===== src/rtl/mips_cpu_pkg.sv =====
// Shared types for the MIPS load/store unit: access sizes, FSM states and lane-offset width.
package mips_cpu_pkg;

   typedef enum logic [1:0] {
      MemByte = 2'b00,
      MemHalf = 2'b01,
      MemWord = 2'b10,
      MemRsvd = 2'b11
   } mem_size_t;

   typedef enum logic {
      StIdle,
      StBus
   } mem_state_t;

   function automatic int unsigned lane_off_w(int unsigned data_w);
      return $clog2(data_w / 8);
   endfunction

endpackage


===== src/rtl/mips_cpu_mem_unit_if.sv =====
// CPU request/response channel plus Avalon-MM master signals of the load/store unit.
interface mips_cpu_mem_unit_if #(
   parameter int unsigned ADDR_W = 32,
   parameter int unsigned DATA_W = 32
);
   logic                  req_valid;
   logic                  req_ready;
   logic                  req_write;
   logic [1:0]            req_size;
   logic                  req_signed;
   logic [ADDR_W-1:0]     req_addr;
   logic [31:0]           req_wdata;
   logic                  resp_valid;
   logic                  resp_err;
   logic [31:0]           resp_rdata;
   logic [ADDR_W-1:0]     address;
   logic                  read;
   logic                  write;
   logic                  waitrequest;
   logic [DATA_W-1:0]     writedata;
   logic [DATA_W/8-1:0]   byteenable;
   logic [DATA_W-1:0]     readdata;

   // The unit itself is the Avalon master.
   modport master (
      input  req_valid, req_write, req_size, req_signed, req_addr, req_wdata,
      input  waitrequest, readdata,
      output req_ready, resp_valid, resp_err, resp_rdata,
      output address, read, write, writedata, byteenable
   );

   modport slave (
      output req_valid, req_write, req_size, req_signed, req_addr, req_wdata,
      output waitrequest, readdata,
      input  req_ready, resp_valid, resp_err, resp_rdata,
      input  address, read, write, writedata, byteenable
   );

endinterface


===== src/rtl/mips_cpu_lane_align.sv =====
// Combinational lane steering: byte enables, replicated store data, extended load data
// and the misalignment flag for one access.
module mips_cpu_lane_align
   import mips_cpu_pkg::*;
#(
   parameter int unsigned DATA_W = 32,
   localparam int unsigned OFF_W = lane_off_w(DATA_W),
   localparam int unsigned NB    = DATA_W / 8
) (
   input  logic [OFF_W-1:0]  i_off,
   input  mem_size_t         i_size,
   input  logic              i_signed,
   input  logic [31:0]       i_wdata,
   input  logic [DATA_W-1:0] i_rdata,
   output logic [NB-1:0]     o_byteenable,
   output logic [DATA_W-1:0] o_writedata,
   output logic [31:0]       o_rdata,
   output logic              o_misalign
);

   logic [DATA_W-1:0] w_shifted;

   always_comb begin
      o_byteenable = '0;
      o_writedata  = '0;
      o_rdata      = '0;
      o_misalign   = 1'b0;
      w_shifted    = i_rdata >> {i_off, 3'b000};
      unique case (i_size)
         MemByte: begin
            o_byteenable = {{(NB-1){1'b0}}, 1'b1} << i_off;
            for (int k = 0; k < NB; k++) o_writedata[8*k +: 8] = i_wdata[7:0];
            o_rdata = {{24{i_signed & w_shifted[7]}}, w_shifted[7:0]};
         end
         MemHalf: begin
            o_misalign   = i_off[0];
            o_byteenable = {{(NB-2){1'b0}}, 2'b11} << i_off;
            for (int k = 0; k < NB / 2; k++) o_writedata[16*k +: 16] = i_wdata[15:0];
            o_rdata = {{16{i_signed & w_shifted[15]}}, w_shifted[15:0]};
         end
         MemWord: begin
            o_misalign   = |i_off[1:0];
            o_byteenable = {{(NB-4){1'b0}}, 4'hF} << i_off;
            for (int k = 0; k < NB / 4; k++) o_writedata[32*k +: 32] = i_wdata;
            o_rdata = w_shifted[31:0];
         end
         default: o_misalign = 1'b1;
      endcase
   end

endmodule


===== src/rtl/mips_cpu_mem_unit.sv =====
// Load/store unit: turns one CPU byte/half/word request into one Avalon-MM transfer.
// Misaligned or reserved-size requests complete as errors without bus traffic.
module mips_cpu_mem_unit
   import mips_cpu_pkg::*;
#(
   parameter int unsigned ADDR_W = 32,
   parameter int unsigned DATA_W = 32
) (
   input logic                 clk,
   input logic                 reset,
   mips_cpu_mem_unit_if.master io_mem
);

   localparam int unsigned OFF_W = lane_off_w(DATA_W);
   localparam int unsigned NB    = DATA_W / 8;

   mem_state_t          r_state, w_state_d;
   logic [OFF_W-1:0]    r_off;
   mem_size_t           r_size;
   logic                r_signed;
   logic [ADDR_W-1:0]   r_address;
   logic                r_read, r_write;
   logic [DATA_W-1:0]   r_writedata;
   logic [NB-1:0]       r_byteenable;
   logic                r_resp_valid, r_resp_err;
   logic [31:0]         r_resp_rdata;

   logic                w_idle, w_accept, w_done, w_misalign, w_signed;
   logic [OFF_W-1:0]    w_off;
   mem_size_t           w_size;
   logic [NB-1:0]       w_byteenable;
   logic [DATA_W-1:0]   w_writedata;
   logic [31:0]         w_rdata;

   assign w_idle   = (r_state == StIdle);
   assign w_accept = w_idle & io_mem.req_valid;
   assign w_done   = (r_state == StBus) & ~io_mem.waitrequest;

   // Lane logic sees the live request while idle and the latched fields during the transfer.
   assign w_off    = w_idle ? io_mem.req_addr[OFF_W-1:0] : r_off;
   assign w_size   = w_idle ? mem_size_t'(io_mem.req_size) : r_size;
   assign w_signed = w_idle ? io_mem.req_signed : r_signed;

   mips_cpu_lane_align #(
      .DATA_W (DATA_W)
   ) u_lane_align (
      .i_off        (w_off),
      .i_size       (w_size),
      .i_signed     (w_signed),
      .i_wdata      (io_mem.req_wdata),
      .i_rdata      (io_mem.readdata),
      .o_byteenable (w_byteenable),
      .o_writedata  (w_writedata),
      .o_rdata      (w_rdata),
      .o_misalign   (w_misalign)
   );

   always_comb begin
      w_state_d = r_state;
      unique case (r_state)
         StIdle:  if (w_accept && !w_misalign) w_state_d = StBus;
         StBus:   if (!io_mem.waitrequest) w_state_d = StIdle;
         default: w_state_d = StIdle;
      endcase
   end

   always_ff @(posedge clk) begin
      if (!reset) begin
         r_state      <= StIdle;
         r_off        <= '0;
         r_size       <= MemByte;
         r_signed     <= 1'b0;
         r_address    <= '0;
         r_read       <= 1'b0;
         r_write      <= 1'b0;
         r_writedata  <= '0;
         r_byteenable <= '0;
         r_resp_valid <= 1'b0;
         r_resp_err   <= 1'b0;
         r_resp_rdata <= '0;
      end else begin
         r_state      <= w_state_d;
         r_resp_valid <= 1'b0;
         r_resp_err   <= 1'b0;
         r_resp_rdata <= '0;
         if (w_accept && w_misalign) begin
            r_resp_valid <= 1'b1;
            r_resp_err   <= 1'b1;
         end else if (w_accept) begin
            r_off        <= w_off;
            r_size       <= w_size;
            r_signed     <= w_signed;
            r_address    <= {io_mem.req_addr[ADDR_W-1:OFF_W], {OFF_W{1'b0}}};
            r_writedata  <= w_writedata;
            r_byteenable <= w_byteenable;
            r_read       <= ~io_mem.req_write;
            r_write      <= io_mem.req_write;
         end
         if (w_done) begin
            r_read       <= 1'b0;
            r_write      <= 1'b0;
            r_resp_valid <= 1'b1;
            if (r_read) r_resp_rdata <= w_rdata;
         end
      end
   end

   assign io_mem.req_ready  = w_idle & reset;
   assign io_mem.resp_valid = r_resp_valid;
   assign io_mem.resp_err   = r_resp_err;
   assign io_mem.resp_rdata = r_resp_rdata;
   assign io_mem.address    = r_address;
   assign io_mem.read       = r_read;
   assign io_mem.write      = r_write;
   assign io_mem.writedata  = r_writedata;
   assign io_mem.byteenable = r_byteenable;

endmodule

===== src/flat_wrapper.sv =====
// flat-port wrapper written by rule: the top's interface ports become plain ports
module mips_cpu_mem_unit_flat import mips_cpu_pkg::*;
#(
   parameter int unsigned ADDR_W = 32,
   parameter int unsigned DATA_W = 32
)
  (clk, reset, io_mem_req_valid, io_mem_req_write, io_mem_req_size, io_mem_req_signed, io_mem_req_addr, io_mem_req_wdata, io_mem_waitrequest, io_mem_readdata, io_mem_req_ready, io_mem_resp_valid, io_mem_resp_err, io_mem_resp_rdata, io_mem_address, io_mem_read, io_mem_write, io_mem_writedata, io_mem_byteenable);
  mips_cpu_mem_unit_if #(.ADDR_W(ADDR_W), .DATA_W(DATA_W)) io_mem_i ();
  input logic clk;
  input logic reset;
  input wire logic [$bits(io_mem_i.req_valid)-1:0] io_mem_req_valid;
  input wire logic [$bits(io_mem_i.req_write)-1:0] io_mem_req_write;
  input wire logic [$bits(io_mem_i.req_size)-1:0] io_mem_req_size;
  input wire logic [$bits(io_mem_i.req_signed)-1:0] io_mem_req_signed;
  input wire logic [$bits(io_mem_i.req_addr)-1:0] io_mem_req_addr;
  input wire logic [$bits(io_mem_i.req_wdata)-1:0] io_mem_req_wdata;
  input wire logic [$bits(io_mem_i.waitrequest)-1:0] io_mem_waitrequest;
  input wire logic [$bits(io_mem_i.readdata)-1:0] io_mem_readdata;
  output wire logic [$bits(io_mem_i.req_ready)-1:0] io_mem_req_ready;
  output wire logic [$bits(io_mem_i.resp_valid)-1:0] io_mem_resp_valid;
  output wire logic [$bits(io_mem_i.resp_err)-1:0] io_mem_resp_err;
  output wire logic [$bits(io_mem_i.resp_rdata)-1:0] io_mem_resp_rdata;
  output wire logic [$bits(io_mem_i.address)-1:0] io_mem_address;
  output wire logic [$bits(io_mem_i.read)-1:0] io_mem_read;
  output wire logic [$bits(io_mem_i.write)-1:0] io_mem_write;
  output wire logic [$bits(io_mem_i.writedata)-1:0] io_mem_writedata;
  output wire logic [$bits(io_mem_i.byteenable)-1:0] io_mem_byteenable;
  assign io_mem_i.req_valid = io_mem_req_valid;
  assign io_mem_i.req_write = io_mem_req_write;
  assign io_mem_i.req_size = io_mem_req_size;
  assign io_mem_i.req_signed = io_mem_req_signed;
  assign io_mem_i.req_addr = io_mem_req_addr;
  assign io_mem_i.req_wdata = io_mem_req_wdata;
  assign io_mem_i.waitrequest = io_mem_waitrequest;
  assign io_mem_i.readdata = io_mem_readdata;
  assign io_mem_req_ready = io_mem_i.req_ready;
  assign io_mem_resp_valid = io_mem_i.resp_valid;
  assign io_mem_resp_err = io_mem_i.resp_err;
  assign io_mem_resp_rdata = io_mem_i.resp_rdata;
  assign io_mem_address = io_mem_i.address;
  assign io_mem_read = io_mem_i.read;
  assign io_mem_write = io_mem_i.write;
  assign io_mem_writedata = io_mem_i.writedata;
  assign io_mem_byteenable = io_mem_i.byteenable;
  mips_cpu_mem_unit #(.ADDR_W(ADDR_W), .DATA_W(DATA_W)) u_core (.clk(clk), .reset(reset), .io_mem(io_mem_i));
endmodule

===== config.mk =====
export PLATFORM = ihp-sg13g2
export DESIGN_NAME = mips_cpu_mem_unit_flat
export DESIGN_NICKNAME = d
export VERILOG_FILES = /design/src/rtl/mips_cpu_pkg.sv /design/src/rtl/mips_cpu_mem_unit_if.sv /design/src/rtl/mips_cpu_lane_align.sv /design/src/rtl/mips_cpu_mem_unit.sv /design/src/flat_wrapper.sv
export SDC_FILE = /design/constraint.sdc
export NUM_CORES = 1
export LEC_CHECK = 0
export BUFFER_PORTS_ARGS = -buffer_cell sg13g2_buf_2
export CORE_AREA = 18 18 194 144
export CTS_CLUSTER_DIAMETER = 100
export DETAILED_ROUTE_END_ITERATION = 8
export DIE_AREA = 0 0 212 162
export HOLD_SLACK_MARGIN = 0.1
export PLACE_DENSITY = 0.77
export RECOVER_POWER = 100
export REMOVE_ABC_BUFFERS = 1
export SYNTH_ARGS = -nofsm -noshare
export SYNTH_HDL_FRONTEND = slang
export SYNTH_SLANG_ARGS = --single-unit

===== constraint.sdc =====
create_clock -name clk -period 1.2 [get_ports clk]
set_input_delay 0.06 -clock clk [delete_from_list [all_inputs] [get_ports clk]]
set_output_delay 0.06 -clock clk [all_outputs]
set_load 0.05 [all_outputs]

After elaboration in Yosys (flattened, before gate mapping)
Cells that the tools add are included.
{"block": "word_totals", "word_cells": 48, "romBits": 0, "ramBits": 0, "n_memories": 0, "latch_bits": 0, "inputBits": 104, "out_inout_bits": 105, "regBits": 108}
{"block": "op_classes", "n_lt_le_gt_ge": 0, "n_bitwise": 10, "n_shift": 4, "n_eq_ne": 2, "addsub": 0, "n_div": 0, "mul": 0, "n_mux": 12, "n_reduce_logical": 8}
{"cell": "$pmux W32 S3", "count": 2}
{"cell": "$shr A32 B5 Y32", "count": 1}
{"cell": "$pmux W4 S3", "count": 1}
{"cell": "$and A1 B1 Y1", "count": 5}
{"cell": "$mux W1", "count": 5}
{"cell": "$not A1 Y1", "count": 5}
{"cell": "$mux W2", "count": 2}
{"cell": "$reduce_or A2 Y1", "count": 2}
{"cell": "$shl A1 B2 Y4 const A", "count": 1}
{"cell": "$shl A2 B2 Y4 const A", "count": 1}
{"cell": "$shl A4 B2 Y4 const A", "count": 1}
{"cell": "$pmux W1 S3", "count": 1}
{"cell": "$reduce_and A3 Y1", "count": 1}
{"cell": "$eq A2 B1 Y1 const B", "count": 1}
{"cell": "$eq A2 B2 Y1 const B", "count": 1}
{"cell": "$logic_and A1 B1 Y1", "count": 2}
{"cell": "$logic_not A2 Y1", "count": 1}
{"cell": "$pmux W1 S2", "count": 1}
{"cell": "$reduce_and A2 Y1", "count": 1}
{"cell": "$logic_not A1 Y1", "count": 1}

Longest topological paths before layout
Gate-level depths: netlist of the first run.
{"block": "depth", "word_depth": 7, "mapped_depth": 9, "ltp_nobuf": 5}

Cells and area by module
From an unflattened synthesis of the first run, not the netlist that was laid out.
{"block": "unflattened", "hier_cells": 618, "hier_area_um2": 10283.5}
{"module": "mips_cpu_mem_unit", "seq_area_each_um2": 5290.8, "n_inst": 1, "cells_each": 426, "area_per_inst_um2": 8277.3}
{"module": "mips_cpu_lane_align", "seq_area_each_um2": 0.0, "n_inst": 1, "cells_each": 192, "area_per_inst_um2": 2006.2}

Least setup slack after synthesis of the first run
OpenSTA, ideal clock, no wires.
{"block": "synth_path", "kind": "flip-flop to flip-flop", "startpoint": "register u_core.r_state", "endpoint": "register u_core.r_resp_rdata[10], in the netlist u_core.io_mem.resp_rdata[10]", "stages_incl_launch_ff": 10, "arrival_ns": 1.071, "t_required_ns": 1.070, "path_buffers": 4, "synth_period_minus_slack_ns": 1.201, "setup_time_ns": 0.130, "setup_slack_ns": -0.001, "path_cell_list": "dfrbpq_1 buf_8 mux2_1 buf_4 nor2b_2 buf_8 or2_1 buf_4 nand2_1 o21ai_1"}
{"block": "synth_via", "elab_chain_cells": 4, "elab_cells_between_ends": 11, "classes_between": "eq/ne: 2; shift: 1; mux: 4; bitwise: 2; reduce/logical: 2"}
{"element": "start: declaration", "line": "mips_cpu_mem_unit.sv:17", "rtl": "mem_state_t r_state, w_state_d;"}
{"element": "start signal: assignment", "line": "mips_cpu_mem_unit.sv:69", "rtl": "r_state <= StIdle;"}
{"element": "start signal: assignment", "line": "mips_cpu_mem_unit.sv:82", "rtl": "r_state <= w_state_d;"}
{"element": "$mux W2", "line": "mips_cpu_mem_unit.sv:40", "rtl": "assign w_off = w_idle ? io_mem.req_addr[OFF_W-1:0] : r_off;"}
{"element": "$shr A32 B5 Y32", "line": "mips_cpu_lane_align.sv:28", "rtl": "w_shifted = i_rdata >> {i_off, 3'b000};"}
{"element": "$and A1 B1 Y1", "line": "mips_cpu_lane_align.sv:33", "rtl": "o_rdata = {{24{i_signed & w_shifted[7]}}, w_shifted[7:0]};"}
{"element": "$pmux W32 S3", "line": "mips_cpu_lane_align.sv:29", "rtl": "unique case (i_size)"}
{"element": "end signal: assignment", "line": "mips_cpu_mem_unit.sv:103", "rtl": "if (r_read) r_resp_rdata <= w_rdata;"}
{"element": "end: declaration", "line": "mips_cpu_mem_unit.sv:26", "rtl": "logic [31:0] r_resp_rdata;"}
Parallel ways exist; a longest one is shown, timed or not.
A chain may end at the register's enable or synchronous reset.

Worst setup path after layout of the first run
{"block": "layout_path", "startpoint": "register u_core.r_state", "endpoint": "register u_core.r_writedata[14], in the netlist u_core.io_mem.writedata[14]"}
{"block": "layout_via", "elab_chain_cells": 6, "elab_cells_between_ends": 13, "classes_between": "eq/ne: 2; mux: 4; bitwise: 3; reduce/logical: 4"}
{"element": "$mux W2 (on tied branches)", "line": "mips_cpu_mem_unit.sv:41, mips_cpu_mem_unit.sv:40"}
{"element": "$eq A2 B2 Y1, or another cell as far along", "line": "mips_cpu_lane_align.sv:29"}
{"element": "$pmux W1 S3", "line": "mips_cpu_lane_align.sv:29"}
{"element": "$logic_and A1 B1 Y1", "line": "mips_cpu_mem_unit.sv:86", "rtl": "if (w_accept && w_misalign) begin"}
{"element": "$not A1 Y1 (no line)"}
{"element": "$reduce_and A2 Y1 (no line)"}
{"element": "end signal: assignment", "line": "mips_cpu_mem_unit.sv:94", "rtl": "r_writedata <= w_writedata;"}
{"element": "end: declaration", "line": "mips_cpu_mem_unit.sv:23", "rtl": "logic [DATA_W-1:0] r_writedata;"}
Parallel ways exist; a longest one is shown, timed or not.

==> results of run 1 <==
[where the power goes]
part	switching [mW]	internal, mW
logic	1.00	0.799
clock network	1.05	2.01
registers	0.0733	5.09
[layout make-up]
type	instances	area (um2)	share of cell area, %
inverter	18	99.8	0.616
timing repair buffer	422	5040	31.1
clock buffer	17	749	4.63
clock inverter	4	21.8	0.134
tie	110	798	4.93
sequential	108	5290	32.7
multi-input combinational	395	4190	25.9
[registers in the layout, indices dropped and copies added, names as in the netlist, 2 cells and up]
| register | flops |
|---|---|
| u_core.io_mem.address | 30 |
| u_core.r_off | 2 |
| u_core.io_mem.writedata | 32 |
| u_core.io_mem.resp_rdata | 32 |
| u_core.io_mem.byteenable | 4 |
| u_core.r_size | 2 |
[how the worst min path moves through the flow]
stage,to,slack (ns)
6_report,u_core.r_signed$_SDFFE_PN0P_,0.11
3_5_place_dp,u_core.io_mem.address[18]$_SDFFE_PN0P_,0.23
3_3_place_gp,u_core.io_mem.address[30]$_SDFFE_PN0P_,0.23
5_1_grt,u_core.io_mem.resp_rdata[21]$_SDFF_PN0_,0.11
4_1_cts,u_core.io_mem.resp_rdata[13]$_SDFF_PN0_,0.10
2_1_floorplan,u_core.r_size[0]$_SDFFE_PN0P_,0.14
[cells in the mapped netlist]
master           instances  area (um2)
sg13g2_a21oi_1          69         626
sg13g2_buf_4             9         131
sg13g2_or3_1             2        25.4
sg13g2_tiehi             1        7.26
sg13g2_tielo             1        7.26
sg13g2_buf_8             3        70.8
sg13g2_a21o_1            1        12.7
sg13g2_nand3_1          32         290
sg13g2_o21ai_1          54         490
sg13g2_dfrbpq_1        108        5290
sg13g2_nand3b_1          1        12.7
sg13g2_nor3_1           18         163
sg13g2_nand2_1          91         660
sg13g2_a22oi_1          26         282
sg13g2_nor2b_1           6        54.4
sg13g2_nand2b_1          5        45.4
sg13g2_nand4_1           2        21.8
sg13g2_mux2_1           28         508
sg13g2_a221oi_1         10         145
sg13g2_and2_1           10        90.7
sg13g2_nor2b_2           3        38.1
sg13g2_nor2_1           29         210
sg13g2_buf_2            22         200
sg13g2_buf_1            24         174
sg13g2_a21oi_2           1        14.5
sg13g2_nor3_2            1        16.3
sg13g2_nor4_1            2        21.8
sg13g2_inv_1            18        98.0
sg13g2_and4_1            1        14.5
sg13g2_or2_1             3        27.2
[critical path: cells and delay by family (launching register included)]
| kind | cells | cell delay (ns) |
|---|---|---|
| AO/OA/AOI/OAI | 3 | 0.37 |
| multiplexers | 1 | 0.26 |
| buffers and inverters | 2 | 0.26 |
| flip-flops | 1 | 0.25 |
| AND/OR/NAND/NOR | 1 | 0.09 |
[routing by layer]
metal,share of wire [%],global-route usage [%],routed length [um],vias up
Metal5,0.084,0,28,-
Metal4,10,1.07,3480,8
Metal1,-,-,-,2964
Metal3,38,15.8,12800,439
Metal2,51,30.0,17000,3014
[logic make-up (layout without fill, tap and decap cells)]
logic type,after synthesis,in the layout
AOI/OAI and AO/OA,161,161
DFF,108,108
buffers and inverters,76,461
and+or+nand+nor,206,206
muxes,28,28
other,2,110
[through the flow]
step	hold WS [ns]	area, um2	cells	worst slack [ns]
finish	0.113	16200	1074	-0.170
global route	0.111	16200	1074	-0.224
CTS	0.101	15300	1057	-0.0271
detailed placement	0.234	12800	936	-0.108
global placement	0.231	12800	936	-0.0797
floorplan	0.142	9960	631	-0.919
[what timing repair did]
item	CTS	global route
hold buffers	98	0
gates resized for setup	13	145
setup buffers	2	19
hold endpoints to repair	91	0
setup endpoints to repair	83	97
pin swaps	2	58
==> results.md, run 1 <==
- R2R setup slack: -0.17 ns
- TritonCTS clock tree: done
- Cts bufs inserted: 17
- Count of antenna diodes in the layout: 0
- Per-cell via count in the routed design: 5.98
- Antenna violations before repair: 0
- Dominant combinational cell family by area after synthesis: simple AND/OR/NAND/NOR gates
- Number of placement rows: 33
- Worst hold path stage count: 4
- Count of cells along the worst register-to-register path: 7
- Detailed Place HPWL: 21.0 mm
- Power density over cell area: 618 nW/um2
- Final cycle utilization of the critical path: 114%
- Count of state elements after synthesis: 108
- Drt first pass iters: 5
- Critical-path maximum fanout: 8
- Remaining max-slew budget at the tightest pin: 89.6%
- Routed vias: 6425
- Overall power: 10.0 mW
- Number of filler instances in the final layout: 859
- Yosys cell types: 30
- Count of final setup violators: 92
- Routed wire length: 33.3 mm
- Critical Path Max Stage Delay: 0.26 ns
- Number of max-fanout violations in the final report: 1
- Initial cell density of the core: 44.5%
- First-pass GRT wire length: 43.8 mm
- Clock latency of the later-clocked register in the worst-skew pair: 0.30 ns
- Worst-case vdd ir drop: 11.2 mV
- Violated checks: max-fanout violations, negative setup slack
- Maximum clock skew at final layout: 0.0162 ns
- CTS Root Buffer Type: sg13g2_buf_8
- Horiz. Die Dim: 212 um
- Required time of the critical path: 1.36 ns
- Final number of max-transition violations: 0
- Crit. End Element: flip-flop
- Vias in the first global route: 6006
- Measured slew at the worst slew-check pin: 0.260 ns
- Critical-path top delay cell: sg13g2_mux2_2
- Final-stage net count: 1176
- Final Hold Viols: 0
- Per-instance average area after synthesis: 16.8 um2
- Area of the core region: 21900 um2
- Routability congestion estimate: 0.553
- Number of placed I/O pins: 209
- Quantity of I/O buffers inserted on ports: 206
- Share of layout cells above drive strength 1: 26.5%
- Post-synthesis to final-layout area growth: 66.1%
- Worst path cell trace: mux2_2 > buf_1 > nor2b_1 > buf_4 > a21oi_2 > o21ai_1 > a21oi_1
- Time the worst path needs with I/O delays and setup: 1.37 ns
- Class of the tightest hold or removal check: in -> reg
- GR Overflow Total: 0
- Min setup slack post-route: -0.170 ns
- Setup_tns: -7.08 ns
- Count of maximum capacitance violations: 0
- Worst endpoint data arrival time: 1.53 ns
- Critical path startpoint: u_core.r_state$_SDFF_PN0_
- Clock slew at reported path FFs: 0.03 ns
- Sequential element share of the synthesized area: 54.3%
- Maximum operating frequency: 0.730 GHz
- Capture point of the worst reg-to-reg path: u_core.io_mem.writedata[14]$_SDFFE_PN0P_
- DR WL/cell: 31.0 um
- Die Y: 162 um
- Count of routing violations after the opening detailed-route iteration: 537
- Run status: complete, but fails checks
- Leak Pwr: 529 nW
- Largest net degree at the start of global routing: 17
- Global routing usage summed across all routing layers: 11.3%
- Warnings, synthesis: 1
- CTS HTree Levels: 4
- Share of the synthesized netlist area taken by xor and xnor gates: 0%
- Unrepaired setup endpoints after global routing: yes
- Complex-gate fraction of the synthesized area: 16.1%
- Clock net sink count: 108
- Critical path start-end classification: reg -> reg
- Capture point of the critical path: u_core.io_mem.writedata[14]$_SDFFE_PN0P_
- Startpoint Class: flip-flop
- Worst reg2reg startpoint: u_core.r_state$_SDFF_PN0_
- Hold_sp: io_mem_req_signed
- Total Die Area: 34300 um2
- Post-synthesis share of cell area spent on and, or, nand and nor gates: 17.4%
- Most common library cell in the layout ignoring fill and taps: sg13g2_buf_1
- Post-Syn Area: 9750 um2
- Gate Count Post-Synth: 581
- Fraction of synthesized area in multiplexers: 5.21%
- Num tapcells: 0
- DRC Markers: 0
- Antenna Violating Nets Remaining: 0
- Share of the core filled with cells in the final layout: 73.9%
- CTS Buffer Depth: 2
- Leading cell types in the layout, fill and taps excluded: sg13g2_buf_1 (158), sg13g2_buf_2 (123), sg13g2_tiehi (108), sg13g2_dfrbpq_1 (107), sg13g2_dlygate4sd3_1 (96)
Note: power is estimated with default switching activity, not from simulation.
==> inputs of run 2 (changes only) <==
- RECOVER_POWER: 100 -> unset
==> run 2 against run 1 <==
  * The flow still finishes with violations (max-fanout violations, negative setup slack)
  * Worst setup slack improved by 0.0077 ns
  * Sequential power about the same
  * Final cell count unchanged
  * Register-to-register slack about the same
  * Wire length increased by 0.17%
==> results.md, run 2 (synthesis results as in run 1) <==
- Count of maximum capacitance violations: 0
- Number of placed I/O pins: 209
- Worst-case vdd ir drop: 11.2 mV
- Quantity of I/O buffers inserted on ports: 206
- CTS Root Buffer Type: sg13g2_buf_8
- Detailed Place HPWL: 21.0 mm
- Routed vias: 6455
- CTS HTree Levels: 4
- Leak Pwr: 532 nW
- R2R setup slack: -0.16 ns
- Placed insts: 936
- Number of max-fanout violations in the final report: 1
- Clock slew at reported path FFs: 0.03 ns
- DRC Markers: 0
- Count of cells along the worst register-to-register path: 7
- Crit. End Element: flip-flop
- Vias in the first global route: 6006
- Global routing Metal3 resource utilization: 15.8%
- Antenna Violating Nets Remaining: 0
- Remaining max-slew budget at the tightest pin: 89.4%
- Per-cell via count in the routed design: 6.01
- Hold slack final: 0.115 ns
- Maximum clock skew at final layout: 0.0129 ns
- Critical-path maximum fanout: 8
- Setup_tns: -6.95 ns
- Post-synthesis to final-layout area growth: 68.0%
- Antenna violations before repair: 0
- Class of the tightest hold or removal check: in -> reg
- Cts bufs inserted: 17
- GR Overflow Total: 0
- Global-route Metal4 utilization: 1.07%
- Clock latency of the later-clocked register in the worst-skew pair: 0.30 ns
- Run status: complete, but fails checks
- CTS Buffer Depth: 2
- Horiz. Die Dim: 212 um
- Largest net degree at the start of global routing: 17
- Measured slew at the worst slew-check pin: 0.266 ns
- Busiest metal layer after global routing: Metal2
- Number of placement rows: 33
- Count of routing violations after the opening detailed-route iteration: 582
- Routability congestion estimate: 0.553
- Most common library cell in the layout ignoring fill and taps: sg13g2_buf_2
- Drt first pass iters: 4
- Initial cell density of the core: 44.5%
- Area of the core region: 21900 um2
- Final cycle utilization of the critical path: 113%
- Count of antenna diodes in the layout: 0
- Capture point of the worst reg-to-reg path: u_core.io_mem.writedata[14]$_SDFFE_PN0P_
- TritonCTS clock tree: done
- Count of final setup violators: 92
- Violated checks: max-fanout violations, negative setup slack
- Critical path start-end classification: reg -> reg
- Power density over cell area: 614 nW/um2
- Clock net sink count: 108
- Final-stage net count: 1176
- Total Die Area: 34300 um2
- Critical path startpoint: u_core.r_state$_SDFF_PN0_
- GR Metal2 Demand/Resource: 30.0%
- Final Hold Viols: 0
- Required time of the critical path: 1.36 ns
- Global routing usage summed across all routing layers: 11.3%
- Num tapcells: 0
- DR WL/cell: 31.1 um
- Unrepaired setup endpoints after global routing: yes
- Share of the core filled with cells in the final layout: 74.7%
- Maximum operating frequency: 0.734 GHz
- First-pass GRT wire length: 43.8 mm
- Filler-free cell count of the finished design: 1074
- Worst endpoint data arrival time: 1.52 ns
- Worst reg2reg startpoint: u_core.r_state$_SDFF_PN0_
- Die Y: 162 um
- Startpoint Class: flip-flop
- Routed wire length: 33.4 mm
- Share of layout cells above drive strength 1: 36.0%
- Final number of max-transition violations: 0
- Min setup slack post-route: -0.162 ns
- Leading cell types in the layout, fill and taps excluded: sg13g2_buf_2 (225), sg13g2_tiehi (108), sg13g2_dfrbpq_1 (107), sg13g2_dlygate4sd3_1 (96), sg13g2_buf_1 (56)
- Time the worst path needs with I/O delays and setup: 1.36 ns
- Capture point of the critical path: u_core.io_mem.writedata[14]$_SDFFE_PN0P_
run 2: cell types whose count changed in the layout (fill, tap and decap cells not counted):
cell and change:
sg13g2_buf_1 -102, sg13g2_buf_2 +102
run 2: what timing repair did:
item / CTS / global route
gates resized for setup: 13 / 145
endpoints found under the hold margin: 91 / 0
pin swaps: 2 / 58
gates cloned: 0 / 0
hold buffers: 98 / 0
endpoints found under the setup margin: 83 / 97
setup buffers: 2 / 19
run 2: worst min-delay path by stage:
stage / slack, ns / from / depth (start not counted) / endpoint
after floorplan: 0.14 / reset / 2 / u_core.r_size[0]$_SDFFE_PN0P_
after global placement: 0.23 / io_mem_req_addr[30] / 3 / u_core.io_mem.address[30]$_SDFFE_PN0P_
after detailed placement: 0.23 / io_mem_req_addr[18] / 3 / u_core.io_mem.address[18]$_SDFFE_PN0P_
after CTS: 0.10 / io_mem_readdata[21] / 4 / u_core.io_mem.resp_rdata[13]$_SDFF_PN0_
after global routing: 0.11 / io_mem_readdata[21] / 4 / u_core.io_mem.resp_rdata[21]$_SDFF_PN0_
final: 0.12 / io_mem_req_signed / 4 / u_core.r_signed$_SDFFE_PN0P_
run 2: area by class of cell:
class	count	area, um2
clock buffer	17	749
clock inverter	4	21.8
fill	802	5530
inverter	18	99.8
multi-input combinational	395	4190
sequential	108	5290
tie	110	798
timing repair buffer	422	5230
run 2: worst max-delay path, cell delays in order (launching register included):
cell and delay [ns]:
sg13g2_dfrbpq_2 0.25, sg13g2_mux2_2 0.26, sg13g2_buf_1 0.11, sg13g2_nor2b_1 0.09
sg13g2_buf_4 0.15, sg13g2_a21oi_2 0.05, sg13g2_o21ai_1 0.20, sg13g2_a21oi_1 0.12
run 2: layer usage:
| layer | up-vias | routed length (um) | part of all wire [%] |
|---|---|---|---|
| Metal2 | 3001 | 16800 | 50 |
| Metal5 | - | 83 | 0.25 |
| Metal4 | 15 | 3770 | 11 |
| Metal3 | 471 | 12800 | 38 |
| Metal1 | 2968 | - | - |
run 2: report_power, final:
group          total (mW)  switching (mW)  internal (mW)
Clock                3.05            1.04           2.01
Combinational        1.84            1.00          0.834
Sequential           5.17          0.0751           5.09
Total                10.1            2.12           7.93
run 2: through the flow:
| stage | power [mW] | setup slack (ns) | instance area, um2 |
|---|---|---|---|
| floorplan | 5.90 | -0.919 | 9960 |
| global placement | 6.46 | -0.0797 | 12800 |
| CTS | 9.71 | -0.0271 | 15300 |
| finish | 10.1 | -0.162 | 16400 |
| detailed placement | 6.48 | -0.108 | 12800 |
| global route | 10.3 | -0.224 | 16400 |
